<file path="config.mk">
export PLATFORM = ihp-sg13g2
export DESIGN_NAME = tx_link_control_ml
export DESIGN_NICKNAME = d
export VERILOG_FILES = /design/src/rtl/tx_link_control_ml.sv
export SDC_FILE = /design/constraint.sdc
export NUM_CORES = 1
export LEC_CHECK = 0
export ABC_AREA = 1
export BUFFER_PORTS_ARGS = -buffer_cell sg13g2_buf_2
export CAP_MARGIN = 5
export CORE_MARGIN = 18
export CORE_UTILIZATION = 50
export CTS_CLUSTER_DIAMETER = 150
export DETAILED_ROUTE_END_ITERATION = 8
export PLACE_DENSITY = 0.78
export SYNTH_ARGS = -nofsm -noshare
export SYNTH_HDL_FRONTEND = slang
export SYNTH_SLANG_ARGS = --single-unit
</file>
<file path="constraint.sdc">
create_clock -name clk -period 2.92 [get_ports clk]
set_input_delay 0.292 -clock clk [delete_from_list [all_inputs] [get_ports clk]]
set_output_delay 0.292 -clock clk [all_outputs]
set_load 0.1 [all_outputs]
</file>
<file path="src/rtl/tx_link_control_ml.sv">
// Transmit link-layer control FSM: SYNC -> INIT_LANE (ILA) -> DATA_ENC, with per-lane source mux.
// Optional macro TX_LINK_RESYNC_CNT_EN adds o_resync_cnt, a saturating DATA_ENC->SYNC counter.
module tx_link_control_ml #(
    parameter int unsigned NUM_LANES = 4,
    parameter int unsigned ILA_CNT_W = 9
) (
    input  logic                   clk,
    input  logic                   rst_n,
    input  logic                   i_frame_clk,
    input  logic                   i_lmfc_clk,
    input  logic                   i_sync_request,
    input  logic [NUM_LANES-1:0]   i_lane_en,
    input  logic                   i_link_test_en,
    input  logic [1:0]             i_link_test_sel,
    input  logic [7:0]             i_F,
    input  logic [7:0]             i_ila_mf_len,
    output logic [3*NUM_LANES-1:0] o_link_mux,
    output logic [1:0]             o_link_test_sel,
    output logic [2:0]             o_state,
    output logic [ILA_CNT_W-1:0]   o_ila_mf_idx,
    output logic                   o_ila_start,
`ifdef TX_LINK_RESYNC_CNT_EN
    output logic                   o_link_up,
    output logic [7:0]             o_resync_cnt
`else
    output logic                   o_link_up
`endif
);

    typedef enum logic [2:0] {
        StSync     = 3'b001,
        StInitLane = 3'b010,
        StDataEnc  = 3'b100
    } state_e;

    localparam logic [2:0] MuxUser = 3'd0;
    localparam logic [2:0] MuxK    = 3'd1;
    localparam logic [2:0] MuxIla  = 3'd2;
    localparam logic [2:0] MuxTest = 3'd3;
    localparam logic [2:0] MuxIdle = 3'd4;

    state_e                 state_q, state_d;
    logic [3:0]             k_cnt_q, k_cnt_d;
    logic [3:0]             k_min;
    logic [ILA_CNT_W-1:0]   ila_cnt_q, ila_cnt_d;
    logic                   ila_last;
    logic                   ila_start_q, ila_start_d;
    logic                   link_up_q, link_up_d;
    logic [1:0]             test_sel_q;
    logic [2:0]             lane_code;
    logic [3*NUM_LANES-1:0] mux_q, mux_d, mux_rst;

    // Minimum K-character frames before ILA, from decoded F = i_F + 1.
    always_comb begin
        if (i_F == 8'd0) begin
            k_min = 4'd10;
        end else if (i_F == 8'd1) begin
            k_min = 4'd6;
        end else if (i_F <= 8'd3) begin
            k_min = 4'd4;
        end else if (i_F <= 8'd7) begin
            k_min = 4'd3;
        end else begin
            k_min = 4'd2;
        end
    end

    assign ila_last = (32'(ila_cnt_q) == 32'(i_ila_mf_len));

    always_comb begin
        state_d   = state_q;
        k_cnt_d   = 4'd0;
        ila_cnt_d = '0;
        unique case (state_q)
            StSync: begin
                if (i_frame_clk && (k_cnt_q != 4'd15)) begin
                    k_cnt_d = k_cnt_q + 4'd1;
                end else begin
                    k_cnt_d = k_cnt_q;
                end
                if (!i_sync_request && i_lmfc_clk && (k_cnt_q >= k_min)) begin
                    state_d = StInitLane;
                    k_cnt_d = 4'd0;
                end
            end
            StInitLane: begin
                // Sync request outranks the final-LMFC transition into DATA_ENC.
                if (i_sync_request) begin
                    state_d = StSync;
                end else if (i_lmfc_clk) begin
                    if (ila_last) begin
                        state_d = StDataEnc;
                    end else begin
                        ila_cnt_d = ila_cnt_q + ILA_CNT_W'(1);
                    end
                end else begin
                    ila_cnt_d = ila_cnt_q;
                end
            end
            StDataEnc: begin
                if (i_sync_request) begin
                    state_d = StSync;
                end
            end
            default: state_d = StSync;
        endcase
    end

    assign ila_start_d = (state_q == StSync) && (state_d == StInitLane);
    assign link_up_d   = (state_d == StDataEnc);

    always_comb begin
        unique case (state_d)
            StSync:     lane_code = MuxK;
            StInitLane: lane_code = MuxIla;
            StDataEnc:  lane_code = i_link_test_en ? MuxTest : MuxUser;
            default:    lane_code = MuxK;
        endcase
    end

    always_comb begin
        mux_d   = '0;
        mux_rst = '0;
        for (int l = 0; l < NUM_LANES; l++) begin
            mux_d[3*l +: 3]   = i_lane_en[l] ? lane_code : MuxIdle;
            mux_rst[3*l +: 3] = i_lane_en[l] ? MuxK : MuxIdle;
        end
    end

    always_ff @(posedge clk) begin
        if (!rst_n) begin
            state_q     <= StSync;
            k_cnt_q     <= 4'd0;
            ila_cnt_q   <= '0;
            ila_start_q <= 1'b0;
            link_up_q   <= 1'b0;
            test_sel_q  <= 2'd0;
            mux_q       <= mux_rst;
        end else begin
            state_q     <= state_d;
            k_cnt_q     <= k_cnt_d;
            ila_cnt_q   <= ila_cnt_d;
            ila_start_q <= ila_start_d;
            link_up_q   <= link_up_d;
            test_sel_q  <= i_link_test_sel;
            mux_q       <= mux_d;
        end
    end

`ifdef TX_LINK_RESYNC_CNT_EN
    logic [7:0] resync_q, resync_d;

    always_comb begin
        resync_d = resync_q;
        if ((state_q == StDataEnc) && (state_d == StSync) && (resync_q != 8'd255)) begin
            resync_d = resync_q + 8'd1;
        end
    end

    always_ff @(posedge clk) begin
        if (!rst_n) begin
            resync_q <= 8'd0;
        end else begin
            resync_q <= resync_d;
        end
    end

    assign o_resync_cnt = resync_q;
`endif

    assign o_state         = state_q;
    assign o_link_mux      = mux_q;
    assign o_ila_mf_idx    = ila_cnt_q;
    assign o_ila_start     = ila_start_q;
    assign o_link_up       = link_up_q;
    assign o_link_test_sel = test_sel_q;

endmodule
</file>
## Word-level counts from Yosys, hierarchy flattened

Index checks and enable logic that the tools add are counted.

- Bits in registers: 32
- Logic and storage cells: 53

- Muxes and demuxes: 22
- Equality and inequality tests: 8
- Reductions and logical operators: 8
- Bitwise operators: 3
- Order comparisons: 3
- Add/subtract/negate cells: 2

Operators with widths:

| cell | number |
|---|---|
| 3-bit 2-to-1 mux | 15 |
| 12-bit 2-to-1 mux | 1 |
| 9-bit by 1-bit adder with 9-bit output (second input constant) | 1 |
| 9-bit by 8-bit == test with 1-bit output | 1 |
| 9-bit 2-to-1 mux | 1 |
| 3-bit case mux with 3 select lines | 1 |
| 8-bit by 1-bit == test with 1-bit output (second input constant) | 1 |
| 8-bit by 2-bit <= comparator with 1-bit output (second input constant) | 1 |
| 8-bit by 3-bit <= comparator with 1-bit output (second input constant) | 1 |
| 8-bit logical NOT | 1 |
| 3-bit by 2-bit == test with 1-bit output (second input constant) | 2 |
| 3-bit == test (second input constant) | 2 |
| 3-bit OR reduction | 2 |
| 4-bit by 1-bit adder with 4-bit output (second input constant) | 1 |
| 4-bit greater-or-equal comparator | 1 |
| 1-bit logical AND | 4 |
| 4-bit 2-to-1 mux | 1 |
| 4-bit inequality test (second input constant) | 1 |
| 2-bit case mux with 2 select lines | 1 |
| 3-bit by 1-bit == test with 1-bit output (second input constant) | 1 |
| 1-bit NOT | 3 |
| 2-bit 2-to-1 mux | 1 |
| 1-bit logical NOT | 1 |
| 1-bit 2-to-1 mux | 1 |

## Longest topological paths before layout

Gate-level depths: netlist of the first run.

- Depth after elaboration: 13
- Mapped depth: 9
- Depth with buffers taken out: 9

## Worst setup path after synthesis of the first run

OpenSTA, ideal clock, no wires.

- Path type: register to register
- Start: register ila_cnt_q[0] (netlist: o_ila_mf_idx[0])
- End: register ila_cnt_q[8] (netlist: o_ila_mf_idx[8])
- Stages on the path, launching flop included: 7
- Setup slack: 1.592 ns
- Library setup time: 0.122 ns
- Data arrival time: 1.206 ns
- Path buffers: 0
- Cell sequence: dfrbpq_1 nand2_1 nor2_1 nand3_1 nor2b_1 xnor2_1 nor2_1

- Cells in the longest elaborated chain, start to end: 2
- Elaborated cells between the ends (all ways): 3
- Classes of those cells: add/sub (1); eq/ne (1); mux (1)

RTL lines:

| what | RTL line | text |
|---|---|---|
| from (decl) | 45 | `logic [ILA_CNT_W-1:0] ila_cnt_q, ila_cnt_d;` |
| from (signal assigned) | 142 | `ila_cnt_q <= ila_cnt_d;` |
| 9-bit by 1-bit adder with 9-bit output or 9-bit by 8-bit == test with 1-bit output (tied branches) | 94, 68 |  |
| 9-bit 2-to-1 mux (*) | 91 | `if (ila_last) begin` |

Every way passes the cells marked *; elsewhere a longest branch is shown, timed or not.
A chain may end at the register's enable or synchronous reset.

## Final worst setup path of the first run

- Start: register ila_cnt_q[0] (netlist: o_ila_mf_idx[0])
- End: register ila_cnt_q[2] (netlist: o_ila_mf_idx[2])

The elaborated chain is that of the path after synthesis.

==> results_dict.tcl, run 1 <==
set metrics [dict create \
    outcome "completed" \
    overflow 0 \
    ctsHoldBuffers 0 \
    viasPerCell 4.76 \
    final_area_mm2 0.00353 \
    ios 56 \
    start_kind "flip-flop" \
    clockBufferDepth 2 \
    first_pass_iters 4 \
    worstPathCellList "inv_4 -> nand2_2 -> nand2b_2 -> nor2_1 -> nor2b_2 -> nand3_1 -> nand3_1 -> buf_1 -> nor3_1" \
    final_cell_count_no_fill 263 \
    fin_nets 292 \
    grt_usage 0.0641 \
    slowest_delay_ns 0.25 \
    num_antenna_cells 0 \
    drv_slew 0 \
    synth_cell_types 24 \
    place_inst 253 \
    drt_iter0_markers 75 \
    drv_cap 0 \
    dp_hpwl_um 4190 \
    postLayoutSetupSlackWorst_ns 1.77 \
    cp_data_required_time_ns 3.01 \
    crit_buf_inv 2 \
    tightest_slew_ns 0.224 \
    rsz0062_at_grt "false" \
    path_class "flip-flop to flip-flop" \
    clock_sinks 31 \
    end_kind "flip-flop" \
    cts.clk_slew.worst_paths_ns 0.04 \
    min_path_cells 2 \
    cts_buffers 9 \
    fp.dieW_um 109 \
    antenna_found_initial 0 \
    leakage_nw 123 \
    initial_core_util 0.514 \
    post_cts_resized 0 \
    synth_area_leader_cell "dfrbpq_1" \
    power_density_mw_per_mm2 244 \
    tapCellCount 0 \
    synthFlopType "dfrbpq_1" \
    fin_crit_ns 1.15 \
    tns_ns 0 \
    num_rows 19 \
    cts_root_buf "buf_4" \
    clk_latency_ns 0.22 \
    ys_seq_elements 31 \
    cts_setup_buffers 0 \
    gr-usage-metal3 0.0924 \
    area_delta_synth_final_pct 31.4 \
    synth_top_area_share 0.564 \
    rr_startpoint "o_ila_mf_idx[0]$_SDFFE_PP0P_" \
    post-place-ws_ns 1.67 \
    num_vias 1253 \
    grt-busiest-layer "Metal2" \
    power.total_uw 863 \
    seq_area_frac_synth 0.564 \
    synthMostInstantiatedCell "dfrbpq_1" \
    hp-start "i_lane_en[0]" \
    dieHeight_um 109 \
    drc 0 \
    cts_max_level 3 \
    use_metal2 0.175 \
    min_path_type "primary input to flip-flop" \
    slew_headroom 0.911 \
    synthTopCellsByCount "dfrbpq_1, nand2_1, inv_1" \
    avgRoutedWirePerCell_um 19.6 \
    grt_pass1_vias 1300 \
    cp.depth 9 \
    skew_ns 0.00487 \
    critPathLaunch "o_ila_mf_idx[0]$_SDFFE_PP0P_" \
    rr_worst_depth 9 \
    ir_worst_vdd_mv 4.35 \
    core_area_mm2 0.00524 \
    synthTopCellsByArea "dfrbpq_1, nand2_1, a21oi_1" \
    io_buffer_count 55 \
    cts_tree "done" \
    fmax_ghz 0.866 \
    post-route-period-util 0.396 \
    hold_viol 0 \
    cp.arrival_ns 1.25 \
    grt_max_degree 9 \
    final_layout_size_suffix_gt1_frac 0.281 \
    syn-cell-area_mm2 0.00269 \
    routed_wirelength_um 5160 \
    gp_congestion 0.506 \
    setup_viol 0 \
    avgSynthCellArea_um2 15.9 \
    placedInstanceArea_mm2 0.00340 \
    critical-path-top-delay-family "simple AND/OR/NAND/NOR gates" \
    cp_common_cell "nand3_1" \
    syn_inst 169 \
    critPathMaxFanout 5 \
    slowest_stage "dfrbpq_1" \
    drv_fanout 0 \
    die_area_mm2 0.0120 \
    ant_nets 0 \
    ys_warn_count 1 \
    grt_pass1_wl_um 8200 \
    use_metal4 0 \
]
## flip-flops by register name, indices dropped and copies added (netlist names)
| name | cells |
|---|---|
| o_ila_mf_idx | 9 |
| o_link_mux | 12 |
| o_ila_start | 1 |
| k_cnt_q | 4 |
| o_state | 3 |
| o_link_test_sel | 2 |
## power breakdown
group	internal (mW)	total, mW	switching [mW]
clock network	0.113	0.206	0.0926
logic	0.0226	0.0742	0.0515
registers	0.580	0.583	0.00288
total	0.716	0.863	0.147
## path summary, 6_finish.rpt
kind | slack, ns | endpoint
setup / recovery | 1.77 | o_ila_mf_idx[2]$_SDFFE_PP0P_
hold / removal | 0.20 | o_link_mux[2]$_DFF_P_
setup reg to reg | 1.77 | o_ila_mf_idx[2]$_SDFFE_PP0P_
hold reg to reg | 0.33 | k_cnt_q[2]$_SDFFE_PP0P_
## logic make-up after synthesis
kind of cell / after synthesis / share of synthesized area
buffers and inverters: 27 / 0.0627
other: 1 / 0.00270
AO/OA/AOI/OAI: 22 / 0.0762
flip-flops: 31 / 0.564
XOR/XNOR: 8 / 0.0432
AND/OR/NAND/NOR: 80 / 0.251
## worst register-to-register path, stage delays in order, from the launching register on
cell,delay (ns)
dfrbpq_1,0.25
inv_4,0.05
nand2_2,0.03
nand2b_2,0.04
nor2_1,0.06
nor2b_2,0.11
nand3_1,0.15
nand3_1,0.14
buf_1,0.15
nor3_1,0.05
## routing by layer
layer | vias up | wire (um)
Metal5 | - | 0
Metal2 | 515 | 2890
Metal3 | 17 | 2180
Metal4 | 0 | 84
Metal1 | 721 | -
## metrics by stage
step                hold WS, ns  utilization
floorplan                 0.300            -
global placement          0.323        0.649
detailed placement        0.323        0.649
CTS                       0.191        0.675
global route              0.181        0.675
finish                    0.198        0.675
## layout make-up
type                    instances  area (um^2)
tie cells                      31          225
fillers                       266         1710
inverters                      24          145
repair buffers                 57          513
flip-flops and latches         31         1520
clock buffers                   9          131
multi-input cells             110          996
clock inverters                 1         5.44
## layout by cell type, fill, tap and decap left out, types with 3 or more instances in the layout
master    Yosys  final
nor3_1       10     10
inv_1        20     21
nor2b_1       3      3
xnor2_1       8      8
tiehi         1     31
nand2_1      29     29
buf_4         0      9
nand3_1       9      9
dfrbpq_1     31     31
nor2_1       17     17
nand2b_1      4      4
buf_2         1     55
a21oi_1      19     19
No activity file was read; power rests on OpenSTA's default activity.
==> run 2, diff against run 1 <==
==> constraint.sdc (replaced) <==
create_clock -name clk -period 1.1 [get_ports clk]
set_input_delay 0.11 -clock clk [delete_from_list [all_inputs] [get_ports clk]]
set_output_delay 0.11 -clock clk [all_outputs]
set_load 0.1 [all_outputs]
==> run 2 against run 1 <==
Utilization rose by 5.0 points. Wire length up 1.0%. Maximum frequency up 8.1%. Sequential power grew to 2.7 times the previous value. Non-clock buffer count rose by 14. Count of clock-buffer cells in the layout grew 4. Global-route usage decreased by 0.094 points. Register-to-register slack got worse by 1.7 ns. Setup slack got worse by 1.7 ns. Clock skew rose by 0.00073 ns. Clock power increased to 3.0 times the previous value. Largest cell class unchanged. Largest power group unchanged.
==> results_dict.tcl, run 2 (same netlist as run 1, synthesis figures left out) <==
set metrics [dict create \
    routed_wirelength_um 5210 \
    tapCellCount 0 \
    tightest_slew_ns 0.292 \
    drt_iter0_markers 76 \
    post-route-period-util 0.971 \
    ant_nets 0 \
    n_fill_cell 255 \
    leakage_nw 111 \
    hold_viol 0 \
    r2r_slack_ns 0.03 \
    first_pass_iters 4 \
    num_antenna_cells 0 \
    critPathLaunch "o_ila_mf_idx[0]$_SDFFE_PP0P_" \
    critPathMaxFanout 5 \
    grt_max_degree 9 \
    num_rows 19 \
    rsz0062_at_grt "true" \
    final_layout_size_suffix_gt1_frac 0.388 \
    num_vias 1274 \
    power.total_mw 2.36 \
    dp_hpwl_um 4200 \
    path_class "flip-flop to flip-flop" \
    drc 0 \
    clockBufferDepth 2 \
    crit_path_end "o_link_mux[10]$_SDFF_PN0_" \
    dieHeight_um 109 \
    skew_ns 0.00560 \
    rr_worst_depth 9 \
    whs_ns 0.0267 \
    min_path_type "primary input to flip-flop" \
    end_kind "flip-flop" \
    final_common_cell "buf_2" \
    viasPerCell 4.53 \
    cts_max_level 3 \
    drv_cap 0 \
    drv_slew 0 \
    grt_usage 0.0631 \
    rr_startpoint "o_ila_mf_idx[0]$_SDFFE_PP0P_" \
    fmax_ghz 0.936 \
    grt_pass1_wl_um 8120 \
    ir_worst_vdd_mv 3.47 \
    layout_common_cells "buf_2, tiehi, nand2_1" \
    clk_latency_ns 0.22 \
    core_area_mm2 0.00524 \
    grt_pass1_vias 1309 \
    fin_crit_ns 1.07 \
    fin_nets 306 \
    postLayoutSetupSlackWorst_ns 0.0314 \
    cp.arrival_ns 1.17 \
    setup_viol 0 \
    largest_reg_flops 12 \
    ios 56 \
    r2r_end "o_link_mux[10]$_SDFF_PN0_" \
    die_area_mm2 0.0120 \
    avgRoutedWirePerCell_um 18.6 \
    clock_sinks 31 \
    fp.dieW_um 109 \
    cts_tree "done" \
    slew_headroom 0.884 \
    power_density_mw_per_mm2 623 \
    io_buffer_count 55 \
    drv_fanout 0 \
    post-place-ws_ns -0.0226 \
    start_kind "flip-flop" \
    cts.clk_slew.worst_paths_ns 0.04 \
    cts_buffers 9 \
    cts_root_buf "buf_4" \
    initial_core_util 0.514 \
    gp_congestion 0.508 \
    cp_data_required_time_ns 1.20 \
    antenna_found_initial 0 \
    area_delta_synth_final_pct 41.1 \
    overflow 0 \
    outcome "completed" \
]
-- run 2: power by group --
part | switching (mW) | internal, mW
Sequential | 0.00713 | 1.54
Combinational | 0.140 | 0.0658
Clock | 0.267 | 0.342
-- run 2: worst min-delay path by stage --
| stage | startpoint | end | slack [ns] | cells after the start |
|---|---|---|---|---|
| global placement | i_lane_en[3] | o_link_mux[11]$_DFF_P_ | 0.24 | 2 |
| CTS | i_lane_en[3] | o_link_mux[11]$_DFF_P_ | 0.003 | 2 |
| detailed placement | i_lane_en[3] | o_link_mux[11]$_DFF_P_ | 0.24 | 2 |
| global route | i_lane_en[1] | o_link_mux[5]$_DFF_P_ | 0.01 | 2 |
| floorplan | i_lane_en[3] | o_link_mux[11]$_DFF_P_ | 0.17 | 1 |
| finish | i_lane_en[2] | o_link_mux[8]$_DFF_P_ | 0.03 | 2 |
-- run 2: worst max-delay path, cell delays in order (launching register included) --
cell,delay [ns]
dfrbpq_2,0.22
inv_4,0.03
nand2_2,0.03
nand2b_2,0.05
nor2_2,0.05
nor2b_2,0.11
nand3_1,0.14
buf_2,0.12
a21oi_2,0.12
a21oi_2,0.09
-- run 2: per-stage QoR --
stage	instances	util	setup TNS (ns)	cell area (um^2)
after global placement	255	0.655	0	3430
final	281	0.725	0	3800
after floorplan	199	-	-0.175	2930
after CTS	271	0.691	0	3620
after detailed placement	255	0.655	-0.0262	3430
after global routing	281	0.725	-0.363	3800
-- run 2: layout make-up --
class	instances	area (um^2)	share of cell area
Sequential cell	31	1540	0.406
Multi-Input combinational cell	110	1070	0.281
Timing Repair Buffer	71	648	0.171
Tie cell	31	225	0.0592
Clock buffer	13	160	0.0420
Inverter	24	149	0.0392
Clock inverter	1	5.44	0.00143
-- run 2: repair_timing --
| action | in CTS | in global routing |
|---|---|---|
| setup buffers | 2 | 10 |
| hold buffers | 0 | 1 |
| pin swaps | 0 | 3 |
| endpoints found under the hold margin | 0 | 1 |
| setup endpoints to repair | 5 | 21 |
| resized for setup | 1 | 21 |
-- run 2: metal layers --
metal   vias to the layer above  GRT usage  wire length (um)
Metal5                        -          0                 0
Metal4                        0          0                49
Metal3                        9     0.0888              2120
Metal2                      511      0.176              3050
Metal1                      754          -                 -
